==> src/rtl/div_mon_pkg.sv <==
// rtl/div_mon_pkg.sv - shared state codes and default constants for the divided-clock monitor
package div_mon_pkg;

  typedef enum logic [1:0] {
    ST_IDLE    = 2'd0,
    ST_MEASURE = 2'd1,
    ST_LOCKED  = 2'd2,
    ST_FAULT   = 2'd3
  } mon_state_t;

  localparam int WIN_CYCLES_DEF = 56;
  localparam int EXP_EDGES_DEF  = 16;
  localparam int TOL_DEF        = 1;
  localparam int LOCK_WINS_DEF  = 4;

endpackage

==> src/rtl/clk_edge_sync.sv <==
// rtl/clk_edge_sync.sv - two-flop synchronizer plus history flop giving a rising-edge strobe
module clk_edge_sync (
  input  logic clk,
  input  logic rst,
  input  logic async_in,
  input  logic load_hist,
  input  logic track,
  output logic rise
);

  logic sync_q1;
  logic sync_q2;
  logic hist;

  // hist freezes while the monitor is idle and is reloaded on entry, so a
  // level that is already high is not mistaken for a fresh edge
  always_ff @(posedge clk or posedge rst) begin
    if (rst) begin
      sync_q1 <= 1'b0;
      sync_q2 <= 1'b0;
      hist    <= 1'b0;
    end else begin
      sync_q1 <= async_in;
      sync_q2 <= sync_q1;
      if (load_hist || track) hist <= sync_q2;
    end
  end

  assign rise = sync_q2 & ~hist;

endmodule

==> src/rtl/div_clk_monitor.sv <==
// rtl/div_clk_monitor.sv - windowed rising-edge counter with lock/fault FSM for the 3.5x divided clock
module div_clk_monitor
  import div_mon_pkg::*;
#(
  parameter int WIN_CYCLES = WIN_CYCLES_DEF,
  parameter int EXP_EDGES  = EXP_EDGES_DEF,
  parameter int TOL        = TOL_DEF,
  parameter int LOCK_WINS  = LOCK_WINS_DEF,
  parameter int CNT_W      = 8
) (
  input  logic             clk,
  input  logic             rst,
  input  logic             en,
  input  logic             clear_fault,
  input  logic             div_clk_in,
  output logic [CNT_W-1:0] edge_cnt,
  output logic             cnt_valid,
  output logic             locked,
  output logic             fault,
  output logic [1:0]       state
);

  localparam int WIN_W = $clog2(WIN_CYCLES);
  localparam int GR_W  = $clog2(LOCK_WINS + 1);
  localparam logic [WIN_W-1:0] WIN_LAST  = WIN_W'(WIN_CYCLES - 1);
  localparam logic [GR_W-1:0]  LOCK_LAST = GR_W'(LOCK_WINS - 1);
  localparam logic [CNT_W:0]   EXP_V     = (CNT_W + 1)'(EXP_EDGES);
  localparam logic [CNT_W:0]   TOL_V     = (CNT_W + 1)'(TOL);

  mon_state_t       cur_state, nxt_state;
  logic [WIN_W-1:0] win_cnt;
  logic [CNT_W-1:0] edge_acc;
  logic [CNT_W-1:0] win_total;
  logic [CNT_W:0]   win_wide;
  logic [CNT_W:0]   win_diff;
  logic [GR_W-1:0]  good_run, good_run_nxt;
  logic             rise, active, win_end, good;
  logic             clr_win, run, load_hist;

  assign active = (cur_state != ST_IDLE);

  clk_edge_sync u_edge_sync (
    .clk       (clk),
    .rst       (rst),
    .async_in  (div_clk_in),
    .load_hist (load_hist),
    .track     (active),
    .rise      (rise)
  );

  // running total including this cycle's rise, saturating at all-ones
  assign win_total = (edge_acc == '1) ? edge_acc : edge_acc + {{(CNT_W-1){1'b0}}, rise};
  assign win_wide  = {1'b0, win_total};
  assign win_diff  = (win_wide >= EXP_V) ? (win_wide - EXP_V) : (EXP_V - win_wide);
  assign good      = (win_diff <= TOL_V);
  assign win_end   = active && (win_cnt == WIN_LAST);

  always_comb begin
    nxt_state    = cur_state;
    good_run_nxt = good_run;
    clr_win      = 1'b0;
    run          = 1'b0;
    load_hist    = 1'b0;
    if (!en) begin
      nxt_state    = ST_IDLE;
      good_run_nxt = '0;
      clr_win      = 1'b1;
    end else if (cur_state == ST_IDLE) begin
      nxt_state    = ST_MEASURE;
      good_run_nxt = '0;
      clr_win      = 1'b1;
      load_hist    = 1'b1;
    end else if (clear_fault && cur_state == ST_FAULT) begin
      nxt_state    = ST_MEASURE;
      good_run_nxt = '0;
      clr_win      = 1'b1;
    end else begin
      run = 1'b1;
      if (win_end) begin
        case (cur_state)
          ST_MEASURE: begin
            if (!good) begin
              good_run_nxt = '0;
            end else if (good_run == LOCK_LAST) begin
              nxt_state    = ST_LOCKED;
              good_run_nxt = '0;
            end else begin
              good_run_nxt = good_run + 1'b1;
            end
          end
          ST_LOCKED: if (!good) nxt_state = ST_FAULT;
          default: ;
        endcase
      end
    end
  end

  always_ff @(posedge clk or posedge rst) begin
    if (rst) cur_state <= ST_IDLE;
    else     cur_state <= nxt_state;
  end

  always_ff @(posedge clk or posedge rst) begin
    if (rst) begin
      win_cnt   <= '0;
      edge_acc  <= '0;
      edge_cnt  <= '0;
      cnt_valid <= 1'b0;
      good_run  <= '0;
    end else begin
      good_run  <= good_run_nxt;
      cnt_valid <= run && win_end;
      if (clr_win) begin
        win_cnt  <= '0;
        edge_acc <= '0;
      end else if (run) begin
        if (win_end) begin
          win_cnt  <= '0;
          edge_acc <= '0;
          edge_cnt <= win_total;
        end else begin
          win_cnt  <= win_cnt + 1'b1;
          edge_acc <= win_total;
        end
      end
    end
  end

  assign state  = cur_state;
  assign locked = (cur_state == ST_LOCKED);
  assign fault  = (cur_state == ST_FAULT);

endmodule

==> config.mk <==
export PLATFORM = ihp-sg13g2
export DESIGN_NAME = div_clk_monitor
export DESIGN_NICKNAME = d
export VERILOG_FILES = /design/src/rtl/div_mon_pkg.sv /design/src/rtl/clk_edge_sync.sv /design/src/rtl/div_clk_monitor.sv
export SDC_FILE = /design/constraint.sdc
export NUM_CORES = 1
export LEC_CHECK = 0
export BUFFER_PORTS_ARGS = -buffer_cell sg13g2_buf_2
export CAP_MARGIN = 20
export CORE_MARGIN = 20
export CORE_UTILIZATION = 63
export CTS_BUF_LIST = sg13g2_buf_8
export DETAILED_ROUTE_END_ITERATION = 10
export HOLD_SLACK_MARGIN = 0.05
export PLACE_DENSITY = 0.88
export SKIP_CTS_REPAIR_TIMING = 1
export SLEW_MARGIN = 20
export SYNTH_ARGS = -nofsm -noshare
export SYNTH_HDL_FRONTEND = slang
export SYNTH_SLANG_ARGS = --single-unit
==> constraint.sdc <==
create_clock -name clk -period 2.1 [get_ports clk]
set_clock_uncertainty 0.15 [all_clocks]
set_input_delay 0.42 -clock clk [delete_from_list [all_inputs] [get_ports clk]]
set_output_delay 0.42 -clock clk [all_outputs]
set_load 0.05 [all_outputs]
==> metrics.txt, run 1 <==
I/O Pins=18; Clock Tree Buf Depth=2; die width=105 um; max-fanout violation count=0; CP most frequent cell=nand3_1; worst setup path class=input pin to flip-flop; Total Nets Final=185; Worst IR Drop VDD=3350 uV; Clock transition at path regs=0.02 ns; FP Rows=16; Synth cell types=26; area delta synth->final=14.2%; Top FF cell, synth=dfrbpq_1; setup_tns=0 ns; Simple-Gate Fraction of Synth Area=25.6%; Max Freq=674 MHz; commonest non-fill, non-tap cell in the layout=dfrbpq_1; Post-Syn Nets=154; DR vias/cell=6.81; Hold Fails Final Rpt=0; CTS sink cnt=31; vias in the first global route=1137; Core Region=3920 um^2; Hold WC Path Type=flip-flop to flip-flop; slowest stage cell on the critical path=nand3_1; port buffer count=17; Data arrival, critical path=1.37 ns; most frequent cells in the layout=dfrbpq_1, nor2_1, buf_2; Synth Area per Inst=17.9 um^2; CP Cell Sequence=buf_2 > nand3_1 > nand3_1 > nor2_2 > buf_1 > nor2_1 > a21oi_1; Setup-failing EPs final=0; Layout Utilization=77.5%; buffers and inverters on the worst path=2; complex-gate fraction of the synthesized area=6.13%; antenna viol nets, final=0; slowest stage delay, CP=0.25 ns; RePlAce Congestion=0.511; worst-skew pair later-pin latency=0.16 ns; Power Density=431 nW/um^2; DIE AREA=11000 um^2; Starting Density=67.9%; Final period util=70.6%; top cell family by delay on the critical path=simple AND/OR/NAND/NOR gates; RSZ-0062 raised after global routing=false; required time worst endpoint=1.98 ns; DRT iter0 DRCs=72; crit path time final=1.48 ns; Cells after Synth=149; drt first pass iters=4; outcome=finished clean; global-route wire length before repair=7.23 mm; n_diodes=0; GRT Total Usage=6.21%; final WL=4.48 mm; hpwl dp=3.32 mm; critical path peak fanout=8; via count=1219; CP startpoint kind=input pin; CP endpoint kind=flip-flop; routed len/inst=25.0 um; Tapcells=0; Num CTS Buffers=9; worst rel slew slack=89.1%; DIE HEIGHT=105 um; flops & latches, synth=31; Clock Root Buffer=buf_8; Netlist Area Pre-Place=2660 um^2; share of layout cells above drive strength 1=16.2%; MaxCap Viol Count=0; main combinational cell family by area after synthesis=simple AND/OR/NAND/NOR gates; antenna violations before repair=0; fin. max-slew vios=0; Worst Max-Slew Pin Slew=0.273 ns; H-Tree Depth=3; post-synthesis sequential area ratio=57.1%; Leak=74.8 nW; final global-route overflow total=0; largest net degree at the start of global routing=9; post-synthesis xor/xnor area fraction=3.27%; DRC violations left=0; yosys warns=1; mux cell area share after synthesis=4.09%; CTS tree=built
kinds of logic (layout without fill, tap and decap cells):
| kind of cell | after synthesis | after routing |
|---|---|---|
| AOI/OAI and AO/OA | 17 | 17 |
| xor gates and xnor gates | 6 | 6 |
| buffers and inverters | 13 | 43 |
| DFF | 31 | 31 |
| muxes | 6 | 6 |
| and+or+nand+nor | 76 | 76 |
state kept, by name (all words and copies together) (netlist names):
register	flops
edge_acc	8
u_edge_sync.hist	1
good_run	3
u_edge_sync.sync_q2	1
cnt_valid	1
edge_cnt	8
u_edge_sync.sync_q1	1
win_cnt	6
state	2
cells in the mapped netlist (all sizes together), types with 4 or more instances:
master  number  area [um^2]
dfrbpq      31         1520
nor2        24          178
a21oi       12          109
inv         10         54.4
nand2       10         72.6
nand3        8         72.6
nand4        7         76.2
and2         6         54.4
mux2         6          109
or2          6         54.4
nor2b        4         36.3
nor3         4         36.3
area by class of cell:
class / instances / area, um^2
Inverter: 10 / 54.4
Timing Repair Buffer: 23 / 207
Clock buffer: 9 / 212
Clock inverter: 1 / 5.44
Multi-Input combinational cell: 105 / 1040
Fill cell: 154 / 880
Sequential cell: 31 / 1520
worst min-delay path, stage by stage (launching register included):
cell and delay, ns:
dfrbpq_1 0.18, inv_1 0.03, a21oi_1 0.03
per-layer routing:
layer	vias up	GRT usage (%)	wire length, um
Metal3	74	8.64	1830
Metal1	591	-	-
Metal4	2	0	347
Metal2	552	17.4	2290
Metal5	-	0	12
worst paths after layout:
kind	start	end	slack, ns	cells past startpoint
max	clear_fault	edge_cnt[2]	0.62	7
min	good_run[2]	good_run[2]	0.13	2
max reg2reg	state[1]	edge_cnt[2]	0.62	6
min reg2reg	good_run[2]	good_run[2]	0.13	2
max in group asynchronous	rst	win_cnt[4]	1.04	3
min in group asynchronous	rst	edge_cnt[5]	0.47	2
report_power, final:
group | internal (mW) | total, mW | switching, mW
Combinational | 0.0110 | 0.0312 | 0.0201
Clock | 0.315 | 0.470 | 0.155
Sequential | 0.805 | 0.809 | 0.00409
metrics by stage:
step           setup slack (ns)  instances  hold WS, ns  cell area (um^2)  total power, mW
6_report                  0.617        179        0.130              3040             1.31
4_1_cts                   0.620        178       0.0409              3020             1.32
5_1_grt                   0.534        179        0.153              3040             1.35
3_5_place_dp              0.436        168       0.0342              2810            0.845
3_3_place_gp              0.531        168       0.0344              2810            0.844
2_1_floorplan             0.742        149       0.0336              2660            0.834
No activity file was read; power rests on OpenSTA's default activity.
==> inputs of run 2 (changes only) <==
CORE_UTILIZATION = 58   (was 63)
PLACE_DENSITY = 0.82   (was 0.88)
clock period = 1.54 ns   (was 2.1 ns; I/O delays follow)
==> run 2 against run 1 <==
  * Register-to-register slack got worse by 0.48 ns
  * Highest routed layer is now Metal4
  * First-iteration DRC count fell by 5.6%
  * Design area rose by 0.48%
  * Wire length fell by 12%
  * Die area rose by 5.3%
  * Cell count rose by 1.1%
  * Critical path depth fell by 1
  * Non-clock buffer count rose by 2
  * Sequential share of layout area fell by 0.24 points
  * Count of clock-buffer cells in the layout did not move
  * Global-route usage fell by 0.88 points
==> metrics.txt, run 2 (synthesis gave the netlist of run 1 again) <==
setup_tns=0 ns; reg2reg setup slack=0.14 ns; Clock Tree Buf Depth=2; global-route wire length before repair=6.32 mm; DRT iter0 DRCs=68; R2R Path End=edge_cnt[2]; DIE HEIGHT=108 um; Leak=98.3 nW; CP startpoint kind=flip-flop; Regs by FF count=edge_acc (8), edge_cnt (8), win_cnt (6); die width=108 um; worst rel slew slack=91.0%; FP Rows=17; Core Region=4320 um^2; Clock Root Buffer=buf_8; R2R cell count=6; Worst Hold Path Cells=1; n_diodes=0; area delta synth->final=14.7%; critical path peak fanout=8; Total Nets Final=187; hpwl dp=3.05 mm; Data arrival, critical path=1.29 ns; outcome=finished clean; most frequent cells in the layout=dfrbpq_1, nor2_1, buf_2; CTS tree=built; Final Instance Area=3050 um^2; antenna violations before repair=0; final global-route overflow total=0; largest net degree at the start of global routing=9; share of layout cells above drive strength 1=16.0%; RSZ-0062 raised after global routing=false; Clock transition at path regs=0.02 ns; Worst IR Drop VDD=7830 uV; MaxCap Viol Count=0; DIE AREA=11600 um^2; crit path time final=1.40 ns; Num CTS Buffers=9; DR vias/cell=6.16; via count=1115; worst setup path class=flip-flop to flip-flop; hold path start=div_clk_in; Hold WC Path Type=input pin to flip-flop; Starting Density=61.6%; final WL=3.96 mm; max-fanout violation count=0; Worst Max-Slew Pin Slew=0.226 ns; Tapcells=0; Final period util=91.2%; reg2reg start=win_cnt[0]; Setup-failing EPs final=0; Power Density=585 nW/um^2; required time worst endpoint=1.43 ns; WHS Endpoint=u_edge_sync.sync_q1; routed len/inst=21.9 um; H-Tree Depth=3; antenna viol nets, final=0; vias in the first global route=1036; worst-skew pair later-pin latency=0.17 ns; CP endpoint kind=flip-flop; RePlAce Congestion=0.502; CTS sink cnt=31; I/O Pins=18; port buffer count=17; GRT Total Usage=5.34%; DRC violations left=0; fin. max-slew vios=0; Max Freq=712 MHz; commonest non-fill, non-tap cell in the layout=dfrbpq_1; drt first pass iters=4; area post-placement=2820 um^2; Hold Fails Final Rpt=0
==> run 2: cell count changes in the layout (fill, tap and decap cells not counted), sizes merged <==
cell | before | now
buf | 31 | 33
==> run 2: final cells by class <==
type / count / area [um^2]
flip-flops and latches: 31 / 1520
clock buffers: 9 / 212
clock inverters: 1 / 5.44
repair buffers: 25 / 221
inverters: 10 / 54.4
fillers: 193 / 1260
multi-input cells: 105 / 1040
==> run 2: stage by stage <==
stage | power (mW) | util [%] | cells | hold WS [ns] | setup WS, ns
2_1_floorplan | 1.14 | - | 149 | 0.0336 | 0.255
3_3_place_gp | 1.15 | 65.3 | 170 | 0.0351 | 0.175
3_5_place_dp | 1.15 | 65.3 | 170 | 0.0345 | 0.107
4_1_cts | 1.80 | 70.3 | 180 | 0.0405 | 0.124
5_1_grt | 1.83 | 70.7 | 181 | 0.0699 | 0.0167
6_report | 1.79 | 70.7 | 181 | 0.0811 | 0.135
==> run 2: worst max path at each step <==
stage | startpoint | end | cells after the start
finish | win_cnt[0] | edge_cnt[2] | 6
global route | win_cnt[0] | edge_cnt[1] | 6
CTS | win_cnt[0] | edge_cnt[2] | 6
detailed placement | clear_fault | edge_cnt[2] | 7
global placement | clear_fault | edge_cnt[3] | 7
floorplan | state[1] | state[0] | 3
==> run 2: routing by layer <==
metal | GRT usage, % | wire length [um]
Metal3 | 8.13 | 1770
Metal5 | 0 | 0
Metal2 | 14.0 | 2120
Metal4 | 0 | 68
==> run 2: critical path, cell delays in order, from the launching register on <==
cell and delay, ns:
dfrbpq_1 0.23, nand3_1 0.14, or3_1 0.24, nor2_2 0.19, buf_1 0.20, nor2_1 0.06, a21oi_1 0.07
==> run 2: report_power, final <==
group / internal [mW] / switching [mW]
logic: 0.0157 / 0.0271
clock network: 0.429 / 0.210
registers: 1.10 / 0.00572
total: 1.54 / 0.243
==> inputs of run 3 (changes only) <==
ABC_AREA = 1   (was default)
CORE_UTILIZATION = 59   (was 58)
PLACE_DENSITY = 0.9   (was 0.82)
==> run 3 against run 2 <==
  * The run now ends with setup timing unresolved
  * First-iteration DRC count grew 100%
  * Clock power grew 1%
  * Cell count grew 25%
  * Design area grew 7.3%
  * Utilization grew 4.1 points
  * Synthesized area grew 4.0%
  * Count of clock-buffer cells in the layout is the same
  * Wire length grew 30%
  * Global-route usage grew 0.54 points
  * Sequential share of layout area shrank 3.2 points
  * Via count grew 27%
==> metrics.txt, run 3 <==
FF/Latch Area=1520 um^2; dominant cell type by area after synthesis=dfrbpq_1; synth cell count leaders=nand2_1, dfrbpq_1, inv_1, nor2_1, nand3_1; flops & latches, synth=31; antenna violations before repair=0; port buffer count=17; Synth area leaders=dfrbpq_1, nand2_1, nor2_1; CP startpoint kind=flip-flop; share of layout cells above drive strength 1=23.8%; Hold WC Path Type=flip-flop to flip-flop; Synth cell types=18; Layout Utilization=74.8%; FILL cells=180; largest net degree at the start of global routing=9; Post-Syn Nets=191; Starting Density=63.2%; power share of the sequential group=56.2%; max-fanout violation count=0; DIE AREA=11800 um^2; GRT Total Usage=5.88%; Clock transition at path regs=0.02 ns; critical path peak fanout=6; Tapcells=0; Regs by FF count=edge_acc (8), edge_cnt (8), win_cnt (6); routed len/inst=22.6 um; Yosys top cell area share=54.9%; H-Tree Depth=3; worst rel slew slack=90.9%; most frequent cells in the layout=nand2_1, dfrbpq_1, inv_1; crit path time final=1.57 ns; Leak=93.4 nW; Hold WS=0.0433 ns; CP endpoint kind=flip-flop; RSZ-0062 raised after global routing=true; area delta synth->final=18.4%; n_diodes=0; Worst Max-Slew Pin Slew=0.229 ns; switching power=0.448 mW; Setup-failing EPs final=3; global-route wire length before repair=7.60 mm; CTS tree=built; worst setup path class=flip-flop to flip-flop; Power Density=647 nW/um^2; failing checks=setup timing; Hold Fails Final Rpt=0; commonest non-fill, non-tap cell in the layout=nand2_1; Top FF cell, synth=dfrbpq_1; Num CTS Buffers=9; vias in the first global route=1288; switch share=21.1%; final global-route overflow total=0; drt first pass iters=4; Final period util=102%; yosys warns=1; Max Freq=638 MHz; DR vias/cell=6.23; Worst IR Drop VDD=6310 uV; I/O Pins=18; Total Nets Final=233; most common cell in the netlist=nand2_1; DIE HEIGHT=108 um; FP Rows=17; Multi-input gate area=1120 um^2; Netlist Area Pre-Place=2770 um^2; MaxCap Viol Count=0; via count=1415; Core Region=4380 um^2; outcome=complete, but fails checks; clock power share=30.5%; CTS sink cnt=31; setup slack after layout=-0.0272 ns; Comb pwr share=13.3%; post-synthesis sequential area ratio=54.9%; required time worst endpoint=1.43 ns; Internal=1.67 mW; fin. max-slew vios=0; Cells after Synth=186; Clock Root Buffer=buf_8; final WL=5.13 mm; antenna viol nets, final=0; DRT iter0 DRCs=138; Synth Area per Inst=14.9 um^2; worst-skew pair later-pin latency=0.17 ns; Clock Tree Buf Depth=2; hpwl dp=3.75 mm; Data arrival, critical path=1.46 ns; die width=108 um; DRC violations left=0; RePlAce Congestion=0.500
==> run 3: per-stage QoR <==
stage / area (um^2) / total power, mW / cells / setup TNS, ns / worst slack, ns
2_1_floorplan: 2770 / 1.38 / 186 / 0 / 0.0415
3_3_place_gp: 2980 / 1.45 / 210 / 0 / 0.0969
3_5_place_dp: 2980 / 1.46 / 210 / 0 / 0.0251
4_1_cts: 3190 / 2.12 / 220 / 0 / 0.00519
5_1_grt: 3280 / 2.19 / 227 / -0.627 / -0.150
6_report: 3280 / 2.12 / 227 / -0.0336 / -0.0272
==> run 3: critical path, stage by stage (launching register included) <==
cell	delay, ns
dfrbpq_2	0.19
inv_4	0.03
nand2_2	0.07
nor2_2	0.14
nand3_1	0.18
a21oi_2	0.14
nand3_1	0.10
nor2_2	0.10
nand2_2	0.09
nand2_2	0.05
nand3_1	0.10
nand2_1	0.06
nand2_1	0.05
==> run 3: cell families (layout without fill, tap and decap cells) <==
logic type	Yosys count	after routing	synth area share [%]
xor gates and xnor gates	1	1	0.525
buffers and inverters	27	68	5.64
DFF	31	31	54.9
and+or+nand+nor	104	104	30.8
AOI/OAI and AO/OA	23	23	8.13
==> run 3: area by class of cell <==
| type | count | share of cell area, % |
|---|---|---|
| Inverter | 25 | 4.49 |
| Timing Repair Buffer | 33 | 8.31 |
| Clock inverter | 1 | 0.166 |
| Sequential cell | 31 | 46.5 |
| Multi-Input combinational cell | 128 | 34.1 |
| Clock buffer | 9 | 6.48 |
==> run 3: worst paths after layout <==
kind / start / end / slack, ns / depth (start not counted)
worst min-delay path: u_edge_sync.sync_q1 / u_edge_sync.sync_q2 / 0.04 / 0
worst max register to register: u_edge_sync.hist / state[1] / -0.03 / 12
max in group asynchronous: rst / state[1] / 0.61 / 3
worst min register to register: u_edge_sync.sync_q1 / u_edge_sync.sync_q2 / 0.04 / 0
worst max-delay path: u_edge_sync.hist / state[1] / -0.03 / 12
min in group asynchronous: rst / win_cnt[3] / 0.33 / 2
==> run 3: power groups by stage <==
stage	Combinational (mW)	Clock, mW	Sequential (mW)
final	0.282	0.646	1.19
after global routing	0.304	0.686	1.20
after CTS	0.270	0.658	1.19
after detailed placement	0.267	0	1.20
after global placement	0.258	0	1.19
after floorplan	0.161	0	1.22
==> run 3: routing by layer <==
layer	vias to the layer above	part of all wire [%]	routed length [um]	track usage (%)
Metal1	696	-	-	-
Metal2	636	53	2690	15.8
Metal3	81	38	1930	8.03
Metal4	2	9.8	501	0.850
Metal5	-	0.16	8	0
